==> src/rtl/afe_ppg_model_wave_gen.sv <==
// rtl/afe_ppg_model_wave_gen.sv - triangle PPG generator; ac outputs always match the live phase
module ppg_wave_gen #(
  parameter int PERIOD_LOG2 = 10,
  parameter int AC_IR_AMP   = 32,
  parameter int AC_RED_AMP  = 24
) (
  input  logic              clk,
  input  logic              rst,
  output logic signed [9:0] ac_ir,
  output logic signed [9:0] ac_red
);

  logic [PERIOD_LOG2-1:0] phase;
  logic [PERIOD_LOG2-1:0] phase_nxt;

  function automatic logic signed [9:0] ac_of(input logic [PERIOD_LOG2-1:0] ph, input int amp);
    int ph_i;
    int tri_v;
    ph_i  = int'(ph);
    tri_v = (ph_i < (1 << (PERIOD_LOG2-1))) ? ph_i : (1 << PERIOD_LOG2) - ph_i;
    return 10'(((tri_v * amp) >>> (PERIOD_LOG2-1)) - (amp >>> 1));
  endfunction

  always_comb phase_nxt = phase + PERIOD_LOG2'(1);

  // ac is registered from the next phase so it lines up with phase itself
  always_ff @(posedge clk) begin
    if (rst) begin
      phase  <= '0;
      ac_ir  <= ac_of('0, AC_IR_AMP);
      ac_red <= ac_of('0, AC_RED_AMP);
    end else begin
      phase  <= phase_nxt;
      ac_ir  <= ac_of(phase_nxt, AC_IR_AMP);
      ac_red <= ac_of(phase_nxt, AC_RED_AMP);
    end
  end

endmodule

==> config.mk <==
export PLATFORM = asap7
export DESIGN_NAME = ppg_wave_gen
export DESIGN_NICKNAME = d
export VERILOG_FILES = /design/src/rtl/afe_ppg_model_wave_gen.sv
export SDC_FILE = /design/constraint.sdc
export NUM_CORES = 1
export LEC_CHECK = 0
export ABC_CLOCK_PERIOD_IN_PS = 320
export BUFFER_PORTS_ARGS = -buffer_cell BUFx4_ASAP7_75t_R
export CAP_MARGIN = 20
export CORE_MARGIN = 1
export CORE_UTILIZATION = 57
export CORNER = BC
export CTS_CLUSTER_DIAMETER = 20
export DETAILED_ROUTE_END_ITERATION = 12
export PLACE_DENSITY = 0.81
export SYNTH_ARGS = -nofsm -noshare
export SYNTH_HDL_FRONTEND = slang
export SYNTH_SLANG_ARGS = --single-unit
export TNS_END_PERCENT = 30
==> constraint.sdc <==
# times in ps, capacitances in fF
create_clock -name clk -period 320 [get_ports clk]
set_clock_uncertainty 10 [all_clocks]
set_input_delay 16 -clock clk [delete_from_list [all_inputs] [get_ports clk]]
set_output_delay 16 -clock clk [all_outputs]
set_load 2 [all_outputs]
* After elaboration in Yosys (flattened, before gate mapping)
Cells that the tools add are included.
** Operators by class
- $add $sub $neg :: 4
- $mul :: 1
- Magnitude comparators :: 1
- Multiplexer cells :: 1
** Operator list (number)
- 32-bit by 3-bit multiplier with 16-bit output, second input constant :: 1
- 32-bit 2-to-1 mux :: 1
- 11-bit by 10-bit subtractor with 12-bit output, first input constant :: 1
- 10-bit by 1-bit adder with 10-bit output, second input constant :: 1
- 10-bit less-than comparator, second input constant :: 1
- 10-bit by 5-bit subtractor with 10-bit output, second input constant :: 1
- 10-bit by 6-bit subtractor with 10-bit output, second input constant :: 1
** Word-level totals
- Flip-flop bits (word level) :: 30
- Input port bits :: 2
- Output and inout port bits :: 20
- Word-level logic and storage cells :: 10

* Longest topological paths before layout
Gate-level depths: netlist of run 1.
- Depth in word-level cells :: 5
- Gate-level depth with buffers :: 10
- Depth with buffers taken out :: 8

* Worst setup path after synthesis of run 1
Ideal clock, no wire load.
- Kind :: flip-flop to flip-flop
- From :: register phase[0]
- To :: register ac_red[3]
- Library setup time :: 15.0 ps
- Arrival time :: 241.5 ps
- Required time :: 295.0 ps
- Slack :: 53.5 ps
- Stages on the path, launching flop included :: 11
- Cell sequence :: DFFHQNx1 > BUFx4f > OR5x1 > BUFx6f > NAND2x2 > XOR2x1 > OA211x2 > AOI211x1 > OR3x1 > AND3x2 > AO21x2
** On the way
- Longest elaborated chain between the ends :: 5
** RTL lines
- start, declared :: RTL line 13 : logic [PERIOD_LOG2-1:0] phase;
- start signal, assigned :: RTL line 33 : phase <= phase_nxt;
- 10-bit by 1-bit adder with 10-bit output * :: RTL line 24 : always_comb phase_nxt = phase + PERIOD_LOG2'(1);
- 11-bit by 10-bit subtractor with 12-bit output / 10-bit less-than comparator (equally long branches) :: RTL line 20 : tri_v = (ph_i < (1 << (PERIOD_LOG2-1))) ? ph_i : (1 << PERIOD_LOG2) - ph_i;
- 32-bit 2-to-1 mux * :: RTL line 20
- 32-bit by 3-bit multiplier with 16-bit output * :: RTL line 21 : return 10'(((tri_v * amp) >>> (PERIOD_LOG2-1)) - (amp >>> 1));
- 10-bit by 5-bit subtractor with 10-bit output * :: RTL line 21
- end signal, assigned :: RTL line 31 : ac_red <= ac_of('0, AC_RED_AMP);
- end signal, assigned :: RTL line 35 : ac_red <= ac_of(phase_nxt, AC_RED_AMP);
- end, declared :: RTL line 10 : output logic signed [9:0] ac_red
Every way passes the cells marked *; elsewhere a longest branch is shown, timed or not.
A chain may end at the register's enable or synchronous reset.

* Final worst setup path of run 1
Ends and elaborated chain as after synthesis.

==> run summary, run 1 <==
Run status -> complete, no violations
Total power -> 0.165 mW
R2r endpoint -> ac_red[3]$_SDFF_PP0_
Pin count of the biggest net entering global routing -> 18
GRT Util Overall -> 0.0648
Crit-path max cell delay -> 55 ps
#FFs+latches synth -> 20
Unique masters post-synth -> 33
Critical Path Slowest Stage Cell -> DFFHQNx1
Synthesized cell area -> 19.9 sq um
Via Count -> 1280
CTS tree -> done
First-pass GRT wire length -> 516 um
Final WL -> 295 um
Hold Path Class -> in2reg
Crit path launch -> phase[0]$_SDFF_PP0_
Max_slew headroom -> 0.716
Pint -> 0.125 mW
DR vias/cell -> 6.04
Critical path peak fanout -> 7
Maximum vdd drop -> 4200 uV
Min Tclk post-route -> 281 ps
Net Count, Synth -> 159
RSZ-0062 raised after global routing -> no
R2R cell count -> 8
Clk pwr share -> 0.307
N_diodes -> 0
Die Ht -> 7.92 um
Clock tree root buffer cell -> BUFx2
CP Launch Type -> flip-flop
Cells after Synth -> 157
Setup slack, reg-to-reg -> 39 ps
Buffers on Ports -> 21
Vias in the first global route -> 1236
Total grt overflow -> 0
Psw -> 0.0405 mW
Setup CP Type -> reg2reg
Fin. Hold Viols -> 0
Worst-path clk slew -> 27 ps
DR DRC count -> 0
Yosys Warn Count -> 1
Number of nets in the layout -> 173
Syn_area_per_cell -> 0.127 sq um
Area Growth Syn to Fin -> 13.2%
Worst-Margin Slew -> 91.0 ps
Switching portion of total power -> 0.245
Postcts setup bufs -> 0
Worst path arrival time -> 300 ps
Reg-to-reg startpoint -> phase[0]$_SDFF_PP0_
TritonCTS Buffers -> 3
Num rows -> 21
Hold_buf cts -> 2
Critical Path Sink Type -> flip-flop
Routed len/inst -> 1.39 um
Combinational Power Share -> 0.109
CP required -> 339 ps
Post-Route Utilization -> 0.676
Die area -> 62.6 sq um
Starting Density -> 0.598
Leak pwr -> 16.8 nW
CP Cell Sequence -> OR5x1 -> NAND2x2 -> XOR2x1 -> OA211x2 -> AOI211x1 -> OR3x1 -> AND3x2 -> AO21x2
DR iter-0 viols -> 11
Final setup violation count -> 0
Post-route ant nets -> 0
Resized Gates After CTS -> 0
Die width -> 7.92 um
Sequential fraction of the synthesis area -> 0.292
H-tree depth -> 1
Hpwl dp -> 233 um
Setup_tns -> 0 ps
Maximum clock path buffer count -> 2
First-pass DRT Iterations -> 2
Slew Viols, Final -> 0
GPL Wtd Cong -> 0.484
Core area -> 33.4 sq um
Hold path start -> rst
Hold slack final -> 5.70 ps
Max cap viols -> 0
Fmax -> 3560 MHz
Num Clock Sinks -> 20
CP endpoint -> ac_red[3]$_SDFF_PP0_
Seq pwr share -> 0.584
Period Utilization, post-route -> 0.877
IO Pins -> 22
PD cells -> 7320 mW/mm^2
Clock latency on the worst-skew pair -> 36 ps
Share of layout cells above drive strength 1 -> 0.447
layout by cell type, fill, tap and decap left out, drive strengths merged:
cell type	netlist	layout
AND4	3	3
BUF	21	34
AO21	4	4
OA31	1	1
AND2	13	13
AOI211	2	2
OAI21	4	4
OR3	8	8
XNOR2	11	11
AND3	8	8
AOI221	2	2
AO32	1	1
DFFHQN	20	20
OA211	3	3
OR4	5	5
NAND3	1	1
INV	17	17
OA21	2	2
NOR3	2	2
NAND2	11	11
XOR2	8	8
AO31	1	1
AO22	1	1
OR5	1	1
NOR2	6	6
OR2	1	1
worst max-delay path: cells and delay by family, from the launching register on:
family,cells,cell delay (ps)
simple gates,4,111
flops,1,55
xor+xnor,1,22
compound gates,3,75
layout make-up:
type / instances / area (sq um)
repair buffers: 30 / 2.90
inverters: 17 / 0.744
multi-input cells: 99 / 11.5
fillers: 174 / 10.8
flip-flops and latches: 20 / 5.83
clock buffers: 4 / 0.335
well taps: 42 / 1.22
state kept, by name, summed over array words and instances, names as in the netlist:
register	flops
ac_red	4
ac_ir	6
phase	10
power by group through the flow:
stage	registers, mW	clock network (mW)	logic [mW]
floorplan	0.0998	0	0.0166
global placement	0.100	0	0.0173
detailed placement	0.100	0	0.0176
CTS	0.0965	0.0514	0.0181
global route	0.0966	0.0549	0.0188
finish	0.0965	0.0507	0.0180
worst min path at each step:
| stage | endpoint | depth (start not counted) |
|---|---|---|
| final | ac_red[3]$_SDFF_PP0_ | 4 |
| after global routing | ac_red[3]$_SDFF_PP0_ | 4 |
| after CTS | ac_ir[3]$_SDFF_PP0_ | 4 |
| after detailed placement | ac_ir[3]$_SDFF_PP0_ | 2 |
| after global placement | ac_ir[3]$_SDFF_PP0_ | 2 |
| after floorplan | ac_ir[3]$_SDFF_PP0_ | 1 |
synthesized netlist by cell type:
library cell | n | share of area
OR3x1 | 8 | 0.035
AND3x2 | 1 | 0.0051
AO21x2 | 1 | 0.0051
BUFx4f | 1 | 0.0058
INVx1 | 17 | 0.037
XOR2x2 | 6 | 0.048
AO31x2 | 1 | 0.012
AND3x1 | 7 | 0.031
DFFHQNx1 | 20 | 0.29
NOR2x1 | 6 | 0.026
BUFx6f | 3 | 0.022
OA211x2 | 3 | 0.018
BUFx2 | 14 | 0.051
OA21x2 | 2 | 0.010
XNOR2x2 | 11 | 0.088
XOR2x1 | 2 | 0.018
AO32x1 | 1 | 0.0058
AOI221x1 | 2 | 0.020
OR5x1 | 1 | 0.0058
NAND2x1 | 10 | 0.044
OR4x1 | 5 | 0.026
AO22x2 | 1 | 0.0073
OR2x2 | 1 | 0.0044
AO21x1 | 3 | 0.013
NOR3x1 | 2 | 0.016
OA31x2 | 1 | 0.011
AND2x2 | 13 | 0.057
AND4x1 | 3 | 0.015
NAND2x2 | 1 | 0.0073
NAND3x1 | 1 | 0.0080
AOI211x1 | 2 | 0.018
OAI21x1 | 4 | 0.023
BUFx3 | 3 | 0.013
through the flow:
step,instances,instance area (sq um),worst slack [ps]
4_1_cts,212,22.6,40.6
2_1_floorplan,157,19.9,53.5
6_report,212,22.6,39.5
5_1_grt,212,22.6,33.2
3_5_place_dp,206,22.1,38.5
3_3_place_gp,206,22.1,44.3
routing by layer:
metal	global-route usage	part of all wire	routed length [um]
M4	0.0193	0.085	25
M6	0	0	0
M7	0	0	0
M3	0.143	0.53	156
M2	0.129	0.36	106
M5	0.0229	0.020	6
kinds of logic (layout without fill, tap and decap cells):
family / count (synthesis) / in the layout / synth area share
simple gates: 59 / 59 / 0.281
buf+inv: 38 / 51 / 0.129
compound gates: 21 / 21 / 0.143
flops: 20 / 20 / 0.292
xor+xnor: 19 / 19 / 0.154
Power figures use the tool's default switching activity.
==> run 2, diff against run 1 <==
--- a/config.mk
+++ b/config.mk
@@ -6,7 +6,7 @@
 export NUM_CORES = 1
 export LEC_CHECK = 0
 export ABC_CLOCK_PERIOD_IN_PS = 320
-export BUFFER_PORTS_ARGS = -buffer_cell BUFx4_ASAP7_75t_R
+export BUFFER_PORTS_ARGS = -buffer_cell BUFx2_ASAP7_75t_R
 export CAP_MARGIN = 20
 export CORE_MARGIN = 1
 export CORE_UTILIZATION = 57
==> run 2 against run 1 <==
  * Cell area fell by 2.3%
  * Sequential power barely moved
  * Utilization fell by 1.6 points
  * Final cell count rose by 0.47%
  * Largest cell class unchanged
  * Critical endpoint unchanged
==> run summary, run 2 (synthesis gave the netlist of run 1 again) <==
Run status -> complete, no violations
Worst path arrival time -> 293 ps
Slew Viols, Final -> 0
Hpwl dp -> 226 um
M3 routed wirelength -> 140 um
Die area -> 62.6 sq um
CP required -> 338 ps
CP Cell Sequence -> OR5x1 -> OA21x2 -> XOR2x2 -> XOR2x1 -> AO21x1 -> OR3x1 -> AND3x2 -> AO21x2
DR iter-0 viols -> 23
Top reg by flops -> phase
Vias in the first global route -> 1189
Seq pwr share -> 0.586
Largest regs -> phase (10), ac_ir (6), ac_red (4)
Hold Path Class -> in2reg
GRT Util Overall -> 0.0607
Finished Cell Area -> 22.0 sq um
Fin. Hold Viols -> 0
Period Utilization, post-route -> 0.859
Max cap viols -> 0
Critical Path Slowest Stage Cell -> DFFHQNx1
Setup_tns -> 0 ps
Final WL -> 283 um
Most common cell after layout, fill and taps aside -> BUFx2
Pint -> 0.125 mW
Post-Route Utilization -> 0.661
Starting Density -> 0.598
Final setup violation count -> 0
GPL Wtd Cong -> 0.493
Max layer used -> M5
Filler cells -> 173
CTS tree -> done
Num Clock Sinks -> 20
Placed cell count -> 207
Core area -> 33.4 sq um
IO Pins -> 22
Fmax -> 3640 MHz
DR DRC count -> 0
Share of layout cells above drive strength 1 -> 0.450
Via Count -> 1244
Pre-CTS setup slack -> 44.5 ps
Layout Cells excl Fill -> 213
TritonCTS Buffers -> 3
Critical Path Sink Type -> flip-flop
Psw -> 0.0399 mW
Clk pwr share -> 0.304
Maximum vdd drop -> 4890 uV
First-pass DRT Iterations -> 3
Maximum clock path buffer count -> 2
Routed len/inst -> 1.33 um
Crit-path max cell delay -> 53 ps
Final worst slack -> 45.0 ps
Leak pwr -> 15.4 nW
DR vias/cell -> 5.84
Die width -> 7.92 um
M4 WL post-DR -> 28 um
Die Ht -> 7.92 um
Num rows -> 21
Area Growth Syn to Fin -> 10.5%
Clock tree root buffer cell -> BUFx2
N_diodes -> 0
Setup CP Type -> reg2reg
H-tree depth -> 1
First-pass GRT wire length -> 490 um
Min Tclk post-route -> 275 ps
Max reg flops -> 10
Pin count of the biggest net entering global routing -> 18
Buffers on Ports -> 21
PD cells -> 7460 mW/mm^2
Critical path peak fanout -> 9
Combinational Power Share -> 0.110
Number of nets in the layout -> 174
CP Launch Type -> flip-flop
Wl on M2 -> 108 um
Post-route ant nets -> 0
Max_slew headroom -> 0.728
Clock latency on the worst-skew pair -> 34 ps
Total power -> 0.165 mW
RSZ-0062 raised after global routing -> no
Worst-Margin Slew -> 86.9 ps
Commonest cells after routing, fill and taps aside -> BUFx2, DFFHQNx1, INVx1, AND2x2, XNOR2x2
Dpl cell area -> 21.6 sq um
Total grt overflow -> 0
Worst-path clk slew -> 26 ps
Switching portion of total power -> 0.243
Postcts setup bufs -> 0
Hold slack final -> 2.93 ps
[run 2: worst max-delay path: cells and delay by family (launching register included)]
| family | cells | cell delay, ps |
|---|---|---|
| compound gates | 3 | 58 |
| xor+xnor | 2 | 55 |
| flops | 1 | 53 |
| simple gates | 3 | 90 |
[run 2: what timing repair did]
action	in CTS	in global routing
endpoints found under the hold margin	3	0
resized for setup	0	0
hold buffers	2	0
[run 2: final cells by class]
cell class	count	area, sq um	share of cell area
sequential	20	5.83	0.265
multi-input combinational	99	11.5	0.523
clock buffer	4	0.335	0.0152
tap	42	1.22	0.0556
inverter	17	0.744	0.0337
timing repair buffer	31	2.38	0.108
[run 2: metal layers]
metal  GRT usage  up-vias
M4        0.0213        9
M3         0.128       47
M2         0.125      656
M7             0        -
M6             0        0
M1             -      532
M5        0.0207        0
[run 2: worst paths after layout]
| path | depth (start not counted) | slack (ps) | from | endpoint |
|---|---|---|---|---|
| max | 8 | 45 | phase[0]$_SDFF_PP0_ | ac_red[3]$_SDFF_PP0_ |
| max reg2reg | 8 | 45 | phase[0]$_SDFF_PP0_ | ac_red[3]$_SDFF_PP0_ |
| min | 4 | 3 | rst | ac_ir[3]$_SDFF_PP0_ |
| min reg2reg | 1 | 45 | phase[0]$_SDFF_PP0_ | phase[0]$_SDFF_PP0_ |
[run 2: power groups by stage]
stage | clock, mW | combinational (mW) | sequential, mW
floorplan | 0 | 0.0166 | 0.0998
global placement | 0 | 0.0175 | 0.100
detailed placement | 0 | 0.0175 | 0.100
CTS | 0.0506 | 0.0181 | 0.0965
global route | 0.0529 | 0.0188 | 0.0966
finish | 0.0500 | 0.0181 | 0.0964
==> run 3, diff against run 2 <==
--- a/config.mk
+++ b/config.mk
@@ -5,15 +5,15 @@
 export SDC_FILE = /design/constraint.sdc
 export NUM_CORES = 1
 export LEC_CHECK = 0
-export ABC_CLOCK_PERIOD_IN_PS = 320
+export ABC_CLOCK_PERIOD_IN_PS = 330
 export BUFFER_PORTS_ARGS = -buffer_cell BUFx2_ASAP7_75t_R
 export CAP_MARGIN = 20
 export CORE_MARGIN = 1
-export CORE_UTILIZATION = 57
+export CORE_UTILIZATION = 61
 export CORNER = BC
 export CTS_CLUSTER_DIAMETER = 20
 export DETAILED_ROUTE_END_ITERATION = 12
-export PLACE_DENSITY = 0.81
+export PLACE_DENSITY = 0.85
 export SYNTH_ARGS = -nofsm -noshare
 export SYNTH_HDL_FRONTEND = slang
 export SYNTH_SLANG_ARGS = --single-unit
==> constraint.sdc (replaced) <==
# times in ps, capacitances in fF
create_clock -name clk -period 330 [get_ports clk]
set_clock_uncertainty 10 [all_clocks]
set_input_delay 16.5 -clock clk [delete_from_list [all_inputs] [get_ports clk]]
set_output_delay 16.5 -clock clk [all_outputs]
set_load 2 [all_outputs]
==> run 3 against run 2 <==
  * Sequential share of layout area grew 0.50 points
  * Worst setup slack worse by 3.5 ps
  * First-iteration DRC count is 35% lower
  * Non-clock buffer count is 4 lower
  * Critical path type unchanged
==> run summary, run 3 (synthesis gave the netlist of run 1 again) <==
Commonest cells after routing, fill and taps aside -> BUFx2, DFFHQNx1, INVx1, AND2x2, XNOR2x2
Maximum vdd drop -> 4880 uV
Final WL -> 297 um
CP Cell Sequence -> OR5x1 -> NAND2x2 -> XOR2x1 -> OA211x2 -> AOI211x1 -> OR3x1 -> AND3x2 -> AO21x2
Placed cell count -> 201
Pre-CTS setup slack -> 40.9 ps
Worst-Margin Slew -> 101 ps
DR vias/cell -> 6.05
Num rows -> 20
DR DRC count -> 0
Max_slew headroom -> 0.683
Critical Path Sink Type -> flip-flop
Vias in the first global route -> 1227
GRT Util Overall -> 0.0665
Worst Hold Depth -> 4
Crit-path leading delay family -> simple AND/OR/NAND/NOR gates
Dpl cell area -> 21.2 sq um
CP Launch Type -> flip-flop
Core area -> 30.6 sq um
Fmax -> 3470 MHz
R2r endpoint -> ac_red[3]$_SDFF_PP0_
Critical Path Slowest Stage Cell -> DFFHQNx1
Hold Path Class -> in2reg
Starting Density -> 0.651
Hold path start -> rst
Largest regs -> phase (10), ac_ir (6), ac_red (4)
Layout Cells excl Fill -> 207
Die area -> 59.6 sq um
Final worst slack -> 41.5 ps
Critical path peak fanout -> 6
H-tree depth -> 1
Setup_tns -> 0 ps
Most common cell after layout, fill and taps aside -> BUFx2
Buffers on Ports -> 21
Setup slack, reg-to-reg -> 41 ps
Worst-path clk slew -> 26 ps
Worst path arrival time -> 307 ps
Slew Viols, Final -> 0
Number of nets in the layout -> 170
First-pass GRT wire length -> 515 um
CTS tree -> done
Crit-path max cell delay -> 57 ps
Final setup violation count -> 0
Worst Path Buf+Inv -> 0
Pin count of the biggest net entering global routing -> 18
DR iter-0 viols -> 15
GPL Wtd Cong -> 0.466
Routed len/inst -> 1.43 um
Leak pwr -> 14.8 nW
Post-route ant nets -> 0
Setup CP Type -> reg2reg
Run status -> complete, no violations
R2R cell count -> 8
Total grt overflow -> 0
RSZ-0062 raised after global routing -> no
Hold EP -> ac_ir[3]$_SDFF_PP0_
Clock latency on the worst-skew pair -> 35 ps
Num Clock Sinks -> 20
Fin. Hold Viols -> 0
Die width -> 7.72 um
TritonCTS Buffers -> 3
N_diodes -> 0
IO Pins -> 22
Top reg by flops -> phase
Hold slack final -> 3.34 ps
Min Tclk post-route -> 289 ps
Finished Cell Area -> 21.6 sq um
Hpwl dp -> 241 um
Die Ht -> 7.72 um
Area Growth Syn to Fin -> 8.48%
Reg-to-reg startpoint -> phase[4]$_SDFF_PP0_
CP required -> 348 ps
Via Count -> 1252
Max reg flops -> 10
Clock tree root buffer cell -> BUFx2
Maximum clock path buffer count -> 2
First-pass DRT Iterations -> 2
Share of layout cells above drive strength 1 -> 0.437
Max cap viols -> 0
Postcts setup bufs -> 0
PD cells -> 7390 mW/mm^2
Period Utilization, post-route -> 0.874
## run 3: changes by cell type in the layout (fill, tap and decap cells not counted), sizes merged
cell,change
BUF,-4
## run 3: tightest hold or removal path: cells and delay by family
family,cells,cell delay (ps)
AND/OR/NAND/NOR,1,8
buffers and inverters,3,37
## run 3: routing by layer
layer | track usage | vias up | wire, um
M1 | - | 521 | -
M2 | 0.132 | 662 | 101
M3 | 0.146 | 61 | 160
M4 | 0.0217 | 8 | 30
M5 | 0.0222 | 0 | 5
M6 | 0 | 0 | 0
M7 | 0 | - | 0
## run 3: cell type report
| class | instances | area, sq um |
|---|---|---|
| repair buffers | 27 | 2.03 |
| inverters | 17 | 0.744 |
| flip-flops and latches | 20 | 5.83 |
| multi-input cells | 99 | 11.5 |
| clock buffers | 4 | 0.335 |
| fillers | 158 | 8.98 |
| well taps | 40 | 1.17 |
## run 3: power breakdown
group          switching (mW)  internal, mW  total [mW]  leakage [nW]
clock                  0.0292        0.0197      0.0489         0.217
combinational         0.00816       0.00898      0.0171          11.4
sequential            0.00181        0.0921      0.0939          3.16
total                  0.0392         0.121       0.160          14.8
## run 3: stage by stage
step                      power (mW)  utilization
after floorplan                0.113            -
after global placement         0.114        0.691
after detailed placement       0.114        0.691
after CTS                      0.160        0.707
after global routing           0.163        0.707
final                          0.160        0.707
## run 3: what timing repair did
action,in CTS,in global routing
resized for setup,0,0
endpoints found under the hold margin,3,0
hold buffers,2,0
## run 3: worst max-delay path by stage
| stage | slack (ps) | depth (start not counted) | end | from |
|---|---|---|---|---|
| detailed placement | 41 | 8 | ac_red[3]$_SDFF_PP0_ | phase[4]$_SDFF_PP0_ |
| finish | 41 | 8 | ac_red[3]$_SDFF_PP0_ | phase[4]$_SDFF_PP0_ |
| CTS | 43 | 8 | ac_red[3]$_SDFF_PP0_ | phase[4]$_SDFF_PP0_ |
| global route | 36 | 8 | ac_red[3]$_SDFF_PP0_ | phase[3]$_SDFF_PP0_ |
| floorplan | 63 | 10 | ac_red[3]$_SDFF_PP0_ | phase[0]$_SDFF_PP0_ |
| global placement | 47 | 8 | ac_red[3]$_SDFF_PP0_ | phase[4]$_SDFF_PP0_ |
